==> src/rtl/cnt_pkg.sv <==
// rtl/cnt_pkg.sv - shared types and constants for the modulo counter with divisibility flag
//
// Purpose: state encoding of the residue recompute FSM, count direction constants,
//          and the residue width helper (RES_W = $clog2(DIV)).
// Ports:   none (package).
package cnt_pkg;

  typedef enum logic {
    CNT_IDLE = 1'b0,
    CNT_CALC = 1'b1
  } cnt_state_t;

  localparam logic CNT_DIR_UP = 1'b1;
  localparam logic CNT_DIR_DN = 1'b0;

  // Residue register width; DIV=2 still needs one bit.
  function automatic int cnt_res_w(input int div);
    return (div > 2) ? $clog2(div) : 1;
  endfunction

endpackage

==> src/rtl/cnt_residue_calc.sv <==
// rtl/cnt_residue_calc.sv - bit-serial restoring remainder of a WIDTH-bit value by DIV
//
// Purpose: computes value % DIV one bit per cycle, MSB first, in WIDTH cycles.
//          A start while busy restarts the pass with the new value.
// Ports:
//   clk        in   clock, rising edge
//   rstn       in   asynchronous active-low reset
//   start_i    in   begin a pass on value_i (sampled on the same edge)
//   value_i    in   WIDTH-bit value to reduce
//   busy_o     out  pass in progress (exactly WIDTH cycles)
//   done_o     out  high during the last pass cycle; residue_o is final then
//   residue_o  out  partial remainder after the current bit
module cnt_residue_calc
  import cnt_pkg::*;
#(
  parameter  int WIDTH = 16,
  parameter  int DIV   = 3,
  localparam int RES_W = cnt_res_w(DIV)
) (
  input  logic             clk,
  input  logic             rstn,
  input  logic             start_i,
  input  logic [WIDTH-1:0] value_i,
  output logic             busy_o,
  output logic             done_o,
  output logic [RES_W-1:0] residue_o
);

  localparam int             IDX_W = $clog2(WIDTH);
  localparam logic [RES_W:0] DIV_T = (RES_W + 1)'(DIV);

  cnt_state_t       state_q;
  logic [IDX_W-1:0] idx_q;
  logic [RES_W-1:0] rem_q;
  logic [WIDTH-1:0] val_q;
  logic [RES_W:0]   trial;
  logic [RES_W-1:0] rem_next;

  // Shift in the next bit; subtract DIV once if the trial remainder reaches it.
  always_comb begin
    trial    = {rem_q, val_q[idx_q]};
    rem_next = (trial >= DIV_T) ? RES_W'(trial - DIV_T) : trial[RES_W-1:0];
  end

  always_ff @(posedge clk or negedge rstn) begin
    if (!rstn) begin
      state_q <= CNT_IDLE;
      idx_q   <= '0;
      rem_q   <= '0;
      val_q   <= '0;
    end else if (start_i) begin
      state_q <= CNT_CALC;
      idx_q   <= IDX_W'(WIDTH - 1);
      rem_q   <= '0;
      val_q   <= value_i;
    end else if (state_q == CNT_CALC) begin
      rem_q <= rem_next;
      if (idx_q == '0) begin
        state_q <= CNT_IDLE;
      end else begin
        idx_q <= idx_q - IDX_W'(1);
      end
    end
  end

  assign busy_o    = (state_q == CNT_CALC);
  assign done_o    = (state_q == CNT_CALC) && (idx_q == '0) && !start_i;
  assign residue_o = rem_next;

endmodule

==> src/rtl/mod_counter_divchk.sv <==
// rtl/mod_counter_divchk.sv - up/down modulo counter with load and registered count%DIV==0 flag
//
// Purpose: counts 0..L (L = limit_sel ? limit : RST_LIMIT), wraps both ways, tracks
//          count%DIV incrementally and recomputes it serially after load or down-wrap.
// Config:  CNT_WRAP_IRQ_EN enables the sticky wrap interrupt (irq/irq_clr).
// Ports:
//   clk, rstn           clock (rising), asynchronous active-low reset
//   en, dir             step enable, direction (1=up, 0=down)
//   load, load_val      parallel load, wins over en
//   limit_sel, limit    select runtime limit instead of RST_LIMIT
//   count, wrap         current count, one-cycle wrap pulse
//   div_hit, busy       count%DIV==0 (only when idle), residue recompute active
//   irq, irq_clr        sticky wrap interrupt and its clear
module mod_counter_divchk
  import cnt_pkg::*;
#(
  parameter int WIDTH     = 16,
  parameter int DIV       = 3,
  parameter int RST_LIMIT = 300
) (
  input  logic             clk,
  input  logic             rstn,
  input  logic             en,
  input  logic             dir,
  input  logic             load,
  input  logic [WIDTH-1:0] load_val,
  input  logic             limit_sel,
  input  logic [WIDTH-1:0] limit,
  output logic [WIDTH-1:0] count,
  output logic             wrap,
  output logic             div_hit,
  output logic             busy,
  output logic             irq,
  input  logic             irq_clr
);

  localparam int               RES_W   = cnt_res_w(DIV);
  localparam logic [RES_W-1:0] RES_MAX = RES_W'(DIV - 1);
  localparam logic [WIDTH-1:0] RST_L   = WIDTH'(RST_LIMIT);

  logic [WIDTH-1:0] count_q, count_d;
  logic [RES_W-1:0] res_q, res_d;
  logic             wrap_q, wrap_d;
  logic             div_hit_q, div_hit_d;
  logic [WIDTH-1:0] lim;
  logic             calc_start, calc_busy, calc_done;
  logic [RES_W-1:0] calc_res;

  assign lim = limit_sel ? limit : RST_L;

  always_comb begin
    count_d    = count_q;
    res_d      = res_q;
    wrap_d     = 1'b0;
    calc_start = 1'b0;
    if (load) begin
      count_d    = load_val;
      calc_start = 1'b1;
    end else if (calc_busy) begin
      if (calc_done) begin
        res_d = calc_res;
      end
    end else if (en) begin
      if (dir == CNT_DIR_UP) begin
        // >= rather than == also catches a limit lowered below the count.
        if (count_q >= lim) begin
          count_d = '0;
          res_d   = '0;
          wrap_d  = 1'b1;
        end else begin
          count_d = count_q + WIDTH'(1);
          res_d   = (res_q == RES_MAX) ? '0 : res_q + RES_W'(1);
        end
      end else begin
        // Down-wrap lands on an arbitrary L, so its residue is recomputed.
        if (count_q == '0) begin
          count_d    = lim;
          wrap_d     = 1'b1;
          calc_start = 1'b1;
        end else begin
          count_d = count_q - WIDTH'(1);
          res_d   = (res_q == '0) ? RES_MAX : res_q - RES_W'(1);
        end
      end
    end
    // Flag follows the residue that will be valid next cycle, masked while busy.
    div_hit_d = !(calc_start || (calc_busy && !calc_done)) && (res_d == '0);
  end

  cnt_residue_calc #(
    .WIDTH (WIDTH),
    .DIV   (DIV)
  ) u_calc (
    .clk       (clk),
    .rstn      (rstn),
    .start_i   (calc_start),
    .value_i   (count_d),
    .busy_o    (calc_busy),
    .done_o    (calc_done),
    .residue_o (calc_res)
  );

  always_ff @(posedge clk or negedge rstn) begin
    if (!rstn) begin
      count_q   <= '0;
      res_q     <= '0;
      wrap_q    <= 1'b0;
      div_hit_q <= 1'b1;
    end else begin
      count_q   <= count_d;
      res_q     <= res_d;
      wrap_q    <= wrap_d;
      div_hit_q <= div_hit_d;
    end
  end

  assign count   = count_q;
  assign wrap    = wrap_q;
  assign div_hit = div_hit_q;
  assign busy    = calc_busy;

`ifdef CNT_WRAP_IRQ_EN
  logic irq_q;

  // Set has priority so a wrap coinciding with a clear is never lost.
  always_ff @(posedge clk or negedge rstn) begin
    if (!rstn) begin
      irq_q <= 1'b0;
    end else if (wrap_q) begin
      irq_q <= 1'b1;
    end else if (irq_clr) begin
      irq_q <= 1'b0;
    end
  end

  assign irq = irq_q;
`else
  logic unused_irq_clr;

  assign unused_irq_clr = irq_clr;
  assign irq            = 1'b0;
`endif

endmodule

==> config.mk <==
export PLATFORM = ihp-sg13g2
export DESIGN_NAME = mod_counter_divchk
export DESIGN_NICKNAME = d
export VERILOG_FILES = /design/src/rtl/cnt_pkg.sv /design/src/rtl/cnt_residue_calc.sv /design/src/rtl/mod_counter_divchk.sv
export SDC_FILE = /design/constraint.sdc
export NUM_CORES = 1
export LEC_CHECK = 0
export BUFFER_PORTS_ARGS = -buffer_cell sg13g2_buf_2
export CORE_UTILIZATION = 35
export DETAILED_ROUTE_END_ITERATION = 8
export GPL_ROUTABILITY_DRIVEN = 1
export PLACE_DENSITY = 0.62
export SLEW_MARGIN = 10
export SYNTH_ARGS = -nofsm -noshare
export SYNTH_HDL_FRONTEND = slang
export SYNTH_SLANG_ARGS = --single-unit
==> constraint.sdc <==
create_clock -name clk -period 1.9 [get_ports clk]
set_input_delay 0.19 -clock clk [delete_from_list [all_inputs] [get_ports clk]]
set_output_delay 0.19 -clock clk [all_outputs]
set_load 0.01 [all_outputs]
**Yosys cells after proc, flatten, opt, wreduce, memory -nomap -nowiden**

Index checks and enable logic that the tools add are counted.
W data, S select, Z words.

- Flip-flop bits (word level): 43
- Bits in latches: 0
- Memory bits (writable): 0
- ROM bits: 0
- Memories kept: 0

- Add/sub/neg operators: 6
- Multipliers: 0
- Div/mod/pow operators: 0
- $lt $le $gt $ge: 3
- Equality and inequality tests: 2
- Shift-type cells: 0
- Mux-type cells: 37
- Bitwise operators: 0
- Reduce and logical (&&, ||, !) cells: 14

Operators by type and width:

| cell | count |
|---|---|
| $mux W16 | 7 |
| $mux W2 | 12 |
| $add A16 B1 Y16 const B | 1 |
| $ge A16 B16 Y1 | 1 |
| $logic_not A16 Y1 | 1 |
| $sub A16 B1 Y16 const B | 1 |
| $mux W1 | 14 |
| $mux W4 | 3 |
| $lt A4 B5 Y1 const B | 1 |
| $bmux W1 S4 | 1 |
| $logic_and A1 B1 Y1 | 4 |
| $logic_not A2 Y1 | 2 |
| $logic_not A4 Y1 | 1 |
| $sub A4 B1 Y4 const B | 1 |
| $ge A3 B2 Y1 const B | 1 |
| $logic_not A1 Y1 | 3 |
| $add A2 B1 Y2 const B | 1 |
| $eq A2 B2 Y1 const B | 1 |
| $ne A2 B1 Y1 const B | 1 |
| $reduce_and A2 Y1 | 1 |
| $reduce_bool A2 Y1 | 1 |
| $sub A2 B1 Y2 const B | 1 |
| $sub A2 B2 Y2 const B | 1 |
| $logic_or A1 B1 Y1 | 1 |

**Depth between registers and ports, before layout**

Gate-level depths: netlist of the first run.

- Depth in word-level cells: 13
- Gate-level depth with buffers: 12
- Depth with buffers taken out: 9

**Hierarchy**

A second synthesis of the first run with hierarchy kept.

- Cell total of the unflattened synthesis: 448
- Area, all modules: 6299.2 um^2

Modules (own cells, without submodules):

| module | times used | cells each | area an instance (um^2) | sequential area each (um^2) |
|---|---|---|---|---|
| mod_counter_divchk | 1 | 367 | 4310.6 | 979.8 |
| cnt_residue_calc | 1 | 81 | 1988.6 | 1126.7 |

**Worst setup path before layout of the first run**

OpenSTA, ideal clock, no wires.

- Kind: flip-flop to flip-flop
- Start point: register count_q[2] (netlist: count[2])
- End point: register u_calc.val_q[10]
- Library setup time: 122 ps
- Arrival time: 1415 ps
- Required time: 1778 ps
- Setup slack: 363 ps
- Stages on the path, launching flop included: 11
- Path through: dfrbpq_1 buf_16 nor4_2 nand4_1 buf_4 or2_1 buf_4 nor2_2 buf_8 mux2_1 mux2_1

- Word-level cells in the longest chain between the ends: 6

RTL lines:

| what | RTL line | source |
|---|---|---|
| start, declared | mod_counter_divchk.sv:41 | `logic [WIDTH-1:0] count_q, count_d;` |
| start signal, assigned | mod_counter_divchk.sv:110 | `count_q <= count_d;` |
| $sub A16 B1 Y16 (tied with other cells) | mod_counter_divchk.sv:81 | `count_d = count_q - WIDTH'(1);` |
| $mux W16 (tied with other cells) | mod_counter_divchk.sv:76 | `if (count_q == '0) begin` |
| $mux W16 or $mux W1 (tied branches) | mod_counter_divchk.sv:64 | `if (dir == CNT_DIR_UP) begin` |
| $mux W16 or $mux W1 (tied branches) | mod_counter_divchk.sv:63 | `end else if (en) begin` |
| $mux W16 or $mux W1 (tied branches) | mod_counter_divchk.sv:59 | `end else if (calc_busy) begin` |
| $mux W16 or $mux W1 (tied branches) | mod_counter_divchk.sv:56 | `if (load) begin` |
| end signal, assigned | cnt_residue_calc.sv:55 | `val_q <= value_i;` |
| end, declared | cnt_residue_calc.sv:35 | `logic [WIDTH-1:0] val_q;` |

Parallel ways exist; a longest one is shown, timed or not.
A chain may end at the register's enable or synchronous reset.

**Final worst setup path of the first run**

- Start point: register count_q[2] (netlist: count[2])
- End point: register count_q[5] (netlist: count[5])

- Word-level cells in the longest chain between the ends: 6

RTL lines:

| what | RTL line |
|---|---|
| $sub A16 B1 Y16 (tied with other cells) | mod_counter_divchk.sv:81 |
| $mux W16 (on tied branches) | mod_counter_divchk.sv:76, mod_counter_divchk.sv:66 |
| $mux W16 (*) | mod_counter_divchk.sv:64 |
| $mux W16 (*) | mod_counter_divchk.sv:63 |
| $mux W16 (*) | mod_counter_divchk.sv:59 |
| $mux W16 (*) | mod_counter_divchk.sv:56 |
| net count_d[5] | mod_counter_divchk.sv:41 |

Mark *: on every way through the listed nets, which the timed path passes. The rest lies on a longest branch.

==> flow_summary_export.csv, run 1 <==
group,metric,value,unit
final_layout,drive_gt1_share,15.7,%
cts,clock_latency,0.24,ns
worst_setup_path,crit_top_cell,"a21oi_2",
timing,hold_slack,0.132,ns
synth,yosysWarningCount,1,
synth,yosysSeqAreaShare,31.8,%
timing,setup_viol,0,
power_and_ir_drop,leakage,720,nW
cts,clockBufferDepth,2,
die,die_w,172,µm
worst_setup_path,crit_path_start,"count[2]$_DFF_PN0_",
die,ioPinCount,59,
worst_setup_path,rr_endpoint,"count[5]$_DFF_PN0_",
worst_setup_path,r2r_slack,0.12,ns
worst_setup_path,r2r-start,"count[2]$_DFF_PN0_",
grt,grt_first_pass_wirelength,26.2,mm
detailed_routing,finalWirelength,16.8,mm
worst_setup_path,cp_data_arrival_time,1.89,ns
die,die_area,29700,µm²
timing,drv_fanout,0,
worst_setup_path,crit_type,"reg -> reg",
cts,clkTransAtPathRegs,0.05,ns
place,dpl.cell_count,572,
worst_setup_path,critPathLaunchType,"register",
worst_setup_path,crit_chain,"nor4_2 > nand4_1 > buf_2 > nor2_2 > nand2_2 > o21ai_1 > nand2_1 > a21oi_2 > a21oi_2",
place,port_buffers,56,
power_and_ir_drop,power_density,316,nW/µm²
timing,slew_headroom,88.9,%
final_layout,final_area,7310,µm²
die,die_y,172,µm
final_layout,area_delta_synth_final,10.5,%
detailed_routing,drtPass1Iterations,4,
grt,grt_remaining_overflow,0,
die,start_util,35.5,%
cts,htreeDepth,3,
worst_setup_path,crit_cells,9,
job,cap_violations,0,
worst_setup_path,crit_buf_inv,1,
final_layout,stdcell_count,592,
grt,grt_antenna_before_repair,0,
detailed_routing,drt_iter0_markers,269,
timing,final.min_clock_period,1.78,ns
final_layout,diodes,0,
min_path,hold_depth,3,
cts,cts_tree,"built",
worst_setup_path,crit_path_end,"count[5]$_DFF_PN0_",
detailed_routing,wire_per_inst,28.3,µm
outcome,outcome,"completed",
place,hpwl,13.7,mm
detailed_routing,vias,3945,
place,place_area,7110,µm²
timing,grt_setup_unrepaired,"false",
final_layout,utilization,39.3,%
timing,setup_tns,0,ns
worst_setup_path,crit_path_end_kind,"register",
cts,cts.sinks,43,
synth,syn_inst,496,
cts,cts_buffers,9,
grt,grt_max_degree,9,
die,taps,0,
synth,ys_seq_elements,43,
cts,holdBufCountCts,0,
timing,final.period_utilization,93.4,%
die,fp-row-count,36,
detailed_routing,ant_nets,0,
worst_setup_path,critical-path-max-stage-delay,0.28,ns
die,core,18600,µm²
detailed_routing,via_per_inst,6.66,
timing,tightest_slew,0.279,ns
worst_setup_path,cp_data_required_time,2.02,ns
worst_setup_path,crit_family,"simple AND/OR/NAND/NOR gates",
timing,fin_worst_skew,0.00776,ns
synth,syn_area_per_cell,13.3,µm²
final_layout,nets,628,
timing,final_hold_viol_count,0,
synth,syn-cell-area,6620,µm²
timing,report.final.slew_viol_count,0,
synth,yosysUniqueCellTypes,37,
detailed_routing,drc,0,
worst_setup_path,ff2ff_path_depth,9,
timing,fmax,0.563,GHz
grt,grt_pass1_vias,3845,
worst_setup_path,crit_path_top_delay_cell,"dfrbpq_1",
synth,syn_nets,535,
grt,gr-usage-all-layers,7.79,%
final_layout,fillers,1268,
min_path,hold_class,"in -> reg",
power_and_ir_drop,peakVddDrop,0.00282,V
cts,cts_root_buf,"buf_4",
place,gp_congestion,0.496,
worst_setup_path,cp_max_fo,8,
kinds of logic after synthesis:
| logic type | after synthesis | share of synthesized area [%] |
|---|---|---|
| and+or+nand+nor | 218 | 29.5 |
| other | 1 | 0.110 |
| buffers and inverters | 76 | 10.4 |
| muxes | 14 | 5.35 |
| xor gates and xnor gates | 7 | 1.54 |
| DFF | 43 | 31.8 |
| AOI/OAI and AO/OA | 137 | 21.2 |
state kept, by name, summed over array words and instances (netlist names):
| signal | flops |
|---|---|
| count | 16 |
| div_hit | 1 |
| res_q | 2 |
| u_calc.busy_o | 1 |
| u_calc.idx_q | 4 |
| u_calc.rem_q | 2 |
| u_calc.val_q | 16 |
| wrap | 1 |
layout make-up:
type | instances | area [µm²] | area share [%]
Clock buffer | 9 | 131 | 1.79
Clock inverter | 5 | 27.2 | 0.372
Inverter | 33 | 183 | 2.51
Multi-Input combinational cell | 376 | 3820 | 52.2
Sequential cell | 43 | 2110 | 28.8
Tie cell | 1 | 7.26 | 0.0993
Timing Repair Buffer | 125 | 1040 | 14.2
Yosys cell counts:
library cell  number  share of area, %
nor2_2             4              0.66
nand2_1           52               5.7
mux4_1             5               2.9
mux2_1             9               2.5
nand2b_1          16               2.2
inv_1             31               2.6
buf_4              4              0.88
a21oi_2            4              0.88
nor3_1            15               2.1
buf_2             14               1.9
o21ai_1           51               7.0
nand2_2            2              0.33
and4_1             4              0.88
nor4_1            12               2.0
nor4_2             3              0.99
nor2_1            45               4.9
nor3_2             1              0.25
nor2b_1            7              0.96
xnor2_1            6               1.3
tielo              1              0.11
and3_1             7               1.3
buf_1             18               2.0
a21o_1             6               1.2
buf_16             1              0.69
a22oi_1           15               2.5
xor2_1             1              0.22
nand4_1           10               1.6
dfrbpq_1          43                32
a221oi_1          17               3.7
nand3_1           16               2.2
inv_2              2              0.22
a21oi_1           44               6.0
and2_1            13               1.8
or2_1              8               1.1
nand3b_1           2              0.38
or2_2              1              0.16
buf_8              6               2.1
what timing repair did:
action | 4_1_cts | 5_1_grt
endpoints found under the setup margin | 0 | 18
resized for setup | 0 | 1
setup buffers | 0 | 6
power by group:
group | internal, mW | switching, mW
Combinational | 0.247 | 0.275
Sequential | 1.30 | 0.0841
Clock | 0.182 | 0.219
layout by cell type, fill, tap and decap left out, types with 5 or more instances in the layout:
cell type,instances
buf_2,65
mux4_1,5
buf_4,9
nand2b_1,16
nand4_1,10
or2_1,8
nand3_1,16
a22oi_1,15
inv_1,36
and3_1,6
nor2_1,45
xnor2_1,6
nor4_1,12
mux2_1,9
nor3_1,15
o21ai_1,51
a221oi_1,17
and2_1,13
dfrbpq_1,43
nor2b_1,7
a21oi_1,44
nand2_1,52
buf_1,59
a21o_1,6
how the worst min path moves through the flow:
| stage | start | to | slack (ns) |
|---|---|---|---|
| final | load_val[5] | u_calc.val_q[5]$_DFFE_PN0P_ | 0.13 |
| after global routing | load_val[8] | count[8]$_DFF_PN0_ | 0.12 |
| after CTS | load_val[5] | u_calc.val_q[5]$_DFFE_PN0P_ | 0.12 |
| after detailed placement | u_calc.val_q[4]$_DFFE_PN0P_ | u_calc.val_q[4]$_DFFE_PN0P_ | 0.29 |
| after global placement | u_calc.val_q[4]$_DFFE_PN0P_ | u_calc.val_q[4]$_DFFE_PN0P_ | 0.28 |
| after floorplan | u_calc.val_q[4]$_DFFE_PN0P_ | u_calc.val_q[4]$_DFFE_PN0P_ | 0.26 |
per-layer routing:
layer	share of wire [%]	track usage [%]	up-vias	wire length, µm
Metal3	43	11.7	137	7210
Metal4	4.5	0.0767	0	750
Metal5	0	0	-	0
Metal2	52	20.3	1825	8790
Metal1	-	-	1983	-
through the flow:
step	power, mW	setup slack [ns]
after global placement	1.90	0.119
after floorplan	1.75	0.363
after CTS	2.31	0.0948
after global routing	2.42	0.0200
after detailed placement	1.91	0.0448
final	2.31	0.125
worst register-to-register path, stage by stage, from the launching register on:
cell and delay (ns):
dfrbpq_1 0.28, nor4_2 0.21, nand4_1 0.15, buf_2 0.13
nor2_2 0.18, nand2_2 0.11, o21ai_1 0.25, nand2_1 0.13
a21oi_2 0.13, a21oi_2 0.08
(Power assumes the default switching activity.)
==> run 2: changes to the inputs <==
CELL_PAD_IN_SITES_DETAIL_PLACEMENT = 1   (was unset)
CELL_PAD_IN_SITES_GLOBAL_PLACEMENT = 1   (was unset)
PLACE_DENSITY = 0.75   (was 0.62)
==> flow_summary_export.csv, run 2 (synthesized netlist as in run 1, its figures left out) <==
group,metric,value,unit
cts,cts_root_buf,"buf_4",
timing,fin_worst_skew,0.00642,ns
cts,clock_latency,0.24,ns
final_layout,drive_gt1_share,15.4,%
place,port_buffers,56,
die,fp-row-count,36,
detailed_routing,drtPass1Iterations,5,
final_layout,area_delta_synth_final,9.24,%
detailed_routing,vias,3974,
timing,fmax,0.571,GHz
timing,setup_tns,0,ns
grt,gr-usage-all-layers,8.09,%
min_path,hold_class,"in -> reg",
worst_setup_path,crit_path_end_kind,"register",
detailed_routing,finalWirelength,17.6,mm
worst_setup_path,crit_type,"reg -> reg",
detailed_routing,via_per_inst,6.82,
detailed_routing,drc,0,
power_and_ir_drop,peakVddDrop,0.00263,V
worst_setup_path,cp_data_required_time,2.00,ns
power_and_ir_drop,power_frac_seq,60.2,%
timing,slew_headroom,87.3,%
power_and_ir_drop,total_power,2.31,mW
timing,fin_ws,0.148,ns
timing,hold_slack,0.136,ns
grt,grt_pass1_vias,3972,
cts,holdBufCountCts,0,
cts,htreeDepth,3,
power_and_ir_drop,p_int,1.73,mW
grt,grt_max_degree,9,
die,taps,0,
cts,cts_buffers,9,
final_layout,layout_commonest_cell,"buf_2",
die,start_util,35.5,%
outcome,outcome,"completed",
cts,cts_tree,"built",
timing,report.final.slew_viol_count,0,
grt,grt_remaining_overflow,0,
job,cap_violations,0,
final_layout,diodes,0,
detailed_routing,wire_per_inst,30.2,µm
detailed_routing,ant_nets,0,
place,gp_congestion,0.512,
power_and_ir_drop,p_clk_share,17.4,%
worst_setup_path,cp_data_arrival_time,1.86,ns
timing,setup_viol,0,
power_and_ir_drop,switching_share,25.3,%
power_and_ir_drop,leakage,679,nW
detailed_routing,drt_iter0_markers,216,
timing,grt_setup_unrepaired,"false",
grt,grt_antenna_before_repair,0,
cts,clockBufferDepth,2,
die,die_area,29700,µm²
final_layout,utilization,38.8,%
power_and_ir_drop,power_density,320,nW/µm²
place,pre_cts_ws,0.103,ns
timing,final_hold_viol_count,0,
grt,grt_first_pass_wirelength,27.1,mm
power_and_ir_drop,power_switching,585,µW
power_and_ir_drop,pwr-share-comb,22.4,%
timing,final.min_clock_period,1.75,ns
die,die_y,172,µm
die,ioPinCount,59,
final_layout,fillers,1428,
die,die_w,172,µm
worst_setup_path,cp_max_fo,7,
timing,drv_fanout,0,
timing,final.period_utilization,92.2,%
worst_setup_path,critPathLaunchType,"register",
worst_setup_path,r2r_slack,0.15,ns
place,hpwl,14.5,mm
final_layout,layout_common_cells,"buf_2 (62), buf_1 (54), nand2_1 (52)",
cts,clkTransAtPathRegs,0.05,ns
timing,tightest_slew,0.319,ns
die,core,18600,µm²
cts,cts.sinks,43,
final_layout,nets,619,
[run 2: cell count changes in the layout (fill, tap and decap cells not counted)]
cell,change
buf_2,-3
buf_8,-1
dfrbpq_2,+1
buf_1,-5
dfrbpq_1,-1
[run 2: worst max-delay path, cell delays in order, from the launching register on]
cell and delay (ns):
dfrbpq_1 0.24, nor4_1 0.22, nand4_1 0.19, buf_1 0.15
or2_1 0.21, nor2_2 0.09, buf_2 0.15, buf_1 0.16
nand2b_1 0.08, o21ai_1 0.05, a21oi_1 0.08
[run 2: final timing paths]
kind,depth (start not counted),from,end
worst max-delay path,10,count[7]$_DFF_PN0_,u_calc.val_q[1]$_DFFE_PN0P_
worst min-delay path,3,load_val[5],u_calc.val_q[5]$_DFFE_PN0P_
worst max register to register,10,count[7]$_DFF_PN0_,u_calc.val_q[1]$_DFFE_PN0P_
worst min register to register,2,u_calc.val_q[4]$_DFFE_PN0P_,u_calc.val_q[4]$_DFFE_PN0P_
max in group asynchronous,3,rstn,count[0]$_DFF_PN0_
min in group asynchronous,1,rstn,u_calc.val_q[10]$_DFFE_PN0P_
[run 2: timing repair]
item                                    CTS  global route
endpoints found under the setup margin    0            16
resized for setup                         0             4
setup buffers                             0             2
hold endpoints to repair                  0             0
[run 2: per-layer routing]
| layer | up-vias | track usage [%] | wire length, µm |
|---|---|---|---|
| Metal4 | 0 | 0.138 | 672 |
| Metal3 | 109 | 12.3 | 7760 |
| Metal1 | 1962 | - | - |
| Metal5 | - | 0 | 0 |
| Metal2 | 1903 | 20.8 | 9200 |
[run 2: metrics by stage]
step,instances,cell area [µm²]
2_1_floorplan,496,6620
3_3_place_gp,567,7050
3_5_place_dp,567,7050
4_1_cts,581,7210
5_1_grt,583,7230
6_report,583,7230
[run 2: power groups by stage]
stage	Combinational, mW	Sequential, mW	Clock (mW)
floorplan	0.395	1.35	0
global placement	0.498	1.40	0
detailed placement	0.517	1.40	0
CTS	0.520	1.39	0.408
global route	0.577	1.40	0.442
finish	0.519	1.39	0.403
[run 2: final cells by class]
class,instances,area (µm²),share of cell area [%]
clock buffers,9,131,1.81
flip-flops and latches,43,2110,29.2
tie cells,1,7.26,0.100
repair buffers,116,954,13.2
clock inverters,5,27.2,0.377
multi-input cells,376,3820,52.8
inverters,33,183,2.54
==> run 3: changes to the inputs <==
CELL_PAD_IN_SITES_DETAIL_PLACEMENT = 0   (was 1)
CORE_MARGIN = 17   (was unset)
==> flow_summary_export.csv, run 3 (synthesized netlist as in run 1, its figures left out) <==
group,metric,value,unit
outcome,outcome,"completed",
grt,grt_pass1_vias,3937,
cts,clock_latency,0.23,ns
detailed_routing,vias,3863,
final_layout,area_delta_synth_final,9.90,%
place,place_area,7100,µm²
final_layout,utilization,40.2,%
timing,report.final.slew_viol_count,0,
final_layout,diodes,0,
die,die_w,171,µm
grt,grt_remaining_overflow,0,
cts,htreeDepth,3,
cts,cts.sinks,43,
final_layout,final_area,7270,µm²
timing,setup_viol,0,
timing,fmax,0.557,GHz
cts,cts_root_buf,"buf_4",
final_layout,fillers,1197,
die,die_area,29400,µm²
die,core,18100,µm²
cts,clockBufferDepth,2,
grt,use_metal4,0.231,%
cts,clkTransAtPathRegs,0.05,ns
detailed_routing,via_per_inst,6.57,
grt,gr-usage-all-layers,7.76,%
die,ioPinCount,59,
job,cap_violations,0,
timing,tightest_slew,0.341,ns
grt,grt_first_pass_wirelength,26.0,mm
worst_setup_path,cp_data_arrival_time,1.87,ns
die,taps,0,
power_and_ir_drop,peakVddDrop,0.00302,V
timing,slew_headroom,86.4,%
timing,drv_fanout,0,
grt,grt_antenna_before_repair,0,
die,start_util,36.6,%
worst_setup_path,ff2ff_path_depth,9,
worst_setup_path,r2r-start,"count[10]$_DFF_PN0_",
place,gp_congestion,0.499,
detailed_routing,drt_iter0_markers,207,
worst_setup_path,crit_path_end_kind,"register",
power_and_ir_drop,power_density,316,nW/µm²
min_path,hold_class,"in -> reg",
grt,grtUsagemetal2,18.8,%
grt,gr-usage-metal3,12.7,%
timing,final_hold_viol_count,0,
worst_setup_path,crit_path_end,"count[15]$_DFF_PN0_",
cts,holdBufCountCts,0,
die,fp-row-count,35,
detailed_routing,finalWirelength,16.5,mm
die,die_y,171,µm
grt,grt_max_degree,9,
cts,cts_buffers,9,
detailed_routing,wire_per_inst,28.1,µm
timing,final.period_utilization,94.5,%
final_layout,nets,624,
final_layout,layout_common_cells,"buf_1 (62), buf_2 (58), nand2_1 (52)",
place,hpwl,13.5,mm
worst_setup_path,r2r_slack,0.10,ns
worst_setup_path,cp_max_fo,7,
worst_setup_path,rr_endpoint,"count[15]$_DFF_PN0_",
power_and_ir_drop,leakage,698,nW
final_layout,drive_gt1_share,14.5,%
final_layout,layout_commonest_cell,"buf_1",
place,port_buffers,56,
detailed_routing,drtPass1Iterations,4,
worst_setup_path,cp_data_required_time,1.97,ns
timing,fin_worst_skew,0.00848,ns
grt,busiest_layer,"Metal2",
worst_setup_path,crit_type,"reg -> reg",
detailed_routing,drc,0,
worst_setup_path,critPathLaunchType,"register",
detailed_routing,ant_nets,0,
min_path,min_from,"load_val[13]",
cts,cts_tree,"built",
worst_setup_path,crit_path_start,"count[10]$_DFF_PN0_",
timing,final.min_clock_period,1.80,ns
[run 3: layout make-up]
cell class,instances,area (µm²),share of cell area (%)
flip-flops and latches,43,2110,29.0
clock inverters,5,27.2,0.374
inverters,33,183,2.52
tie cells,1,7.26,0.0998
repair buffers,121,1000,13.8
multi-input cells,376,3820,52.5
clock buffers,9,131,1.80
[run 3: repair_timing]
action | 4_1_cts | 5_1_grt
gates resized for setup | 0 | 0
setup endpoints to repair | 0 | 1
setup buffers | 0 | 2
[run 3: metal layers]
layer | wire [µm] | up-vias
Metal4 | 579 | 4
Metal2 | 8310 | 1806
Metal1 | - | 1961
Metal5 | 31 | -
Metal3 | 7610 | 92
[run 3: worst min path at each step]
| stage | to | slack (ns) | depth (start not counted) |
|---|---|---|---|
| after floorplan | u_calc.val_q[4]$_DFFE_PN0P_ | 0.26 | 2 |
| after global placement | u_calc.val_q[4]$_DFFE_PN0P_ | 0.28 | 2 |
| after detailed placement | u_calc.val_q[4]$_DFFE_PN0P_ | 0.29 | 2 |
| after CTS | u_calc.val_q[8]$_DFFE_PN0P_ | 0.13 | 3 |
| after global routing | u_calc.val_q[8]$_DFFE_PN0P_ | 0.11 | 3 |
| final | u_calc.val_q[13]$_DFFE_PN0P_ | 0.14 | 3 |
[run 3: where the power goes]
part	total, mW	internal (mW)	switching (mW)
Clock	0.399	0.182	0.216
Sequential	1.39	1.30	0.0850
Combinational	0.515	0.245	0.269
Total	2.30	1.73	0.570
[run 3: through the flow]
step / hold slack [ns] / total power, mW / setup TNS (ns) / worst slack [ns] / std cells
floorplan: 0.262 / 1.75 / 0 / 0.363 / 496
detailed placement: 0.293 / 1.91 / 0 / 0.135 / 572
global placement: 0.278 / 1.90 / 0 / 0.172 / 572
global route: 0.113 / 2.41 / -0.00859 / -0.00859 / 588
CTS: 0.128 / 2.30 / 0 / 0.142 / 586
finish: 0.141 / 2.30 / 0 / 0.104 / 588
[run 3: worst max-delay path: stages (launching register included)]
cell and delay (ns):
dfrbpq_1 0.25, buf_1 0.17, nand4_1 0.19, nor4_2 0.25, and4_1 0.25, xnor2_1 0.10
nand2_1 0.06, o21ai_1 0.07, nand2_1 0.10, a221oi_1 0.20
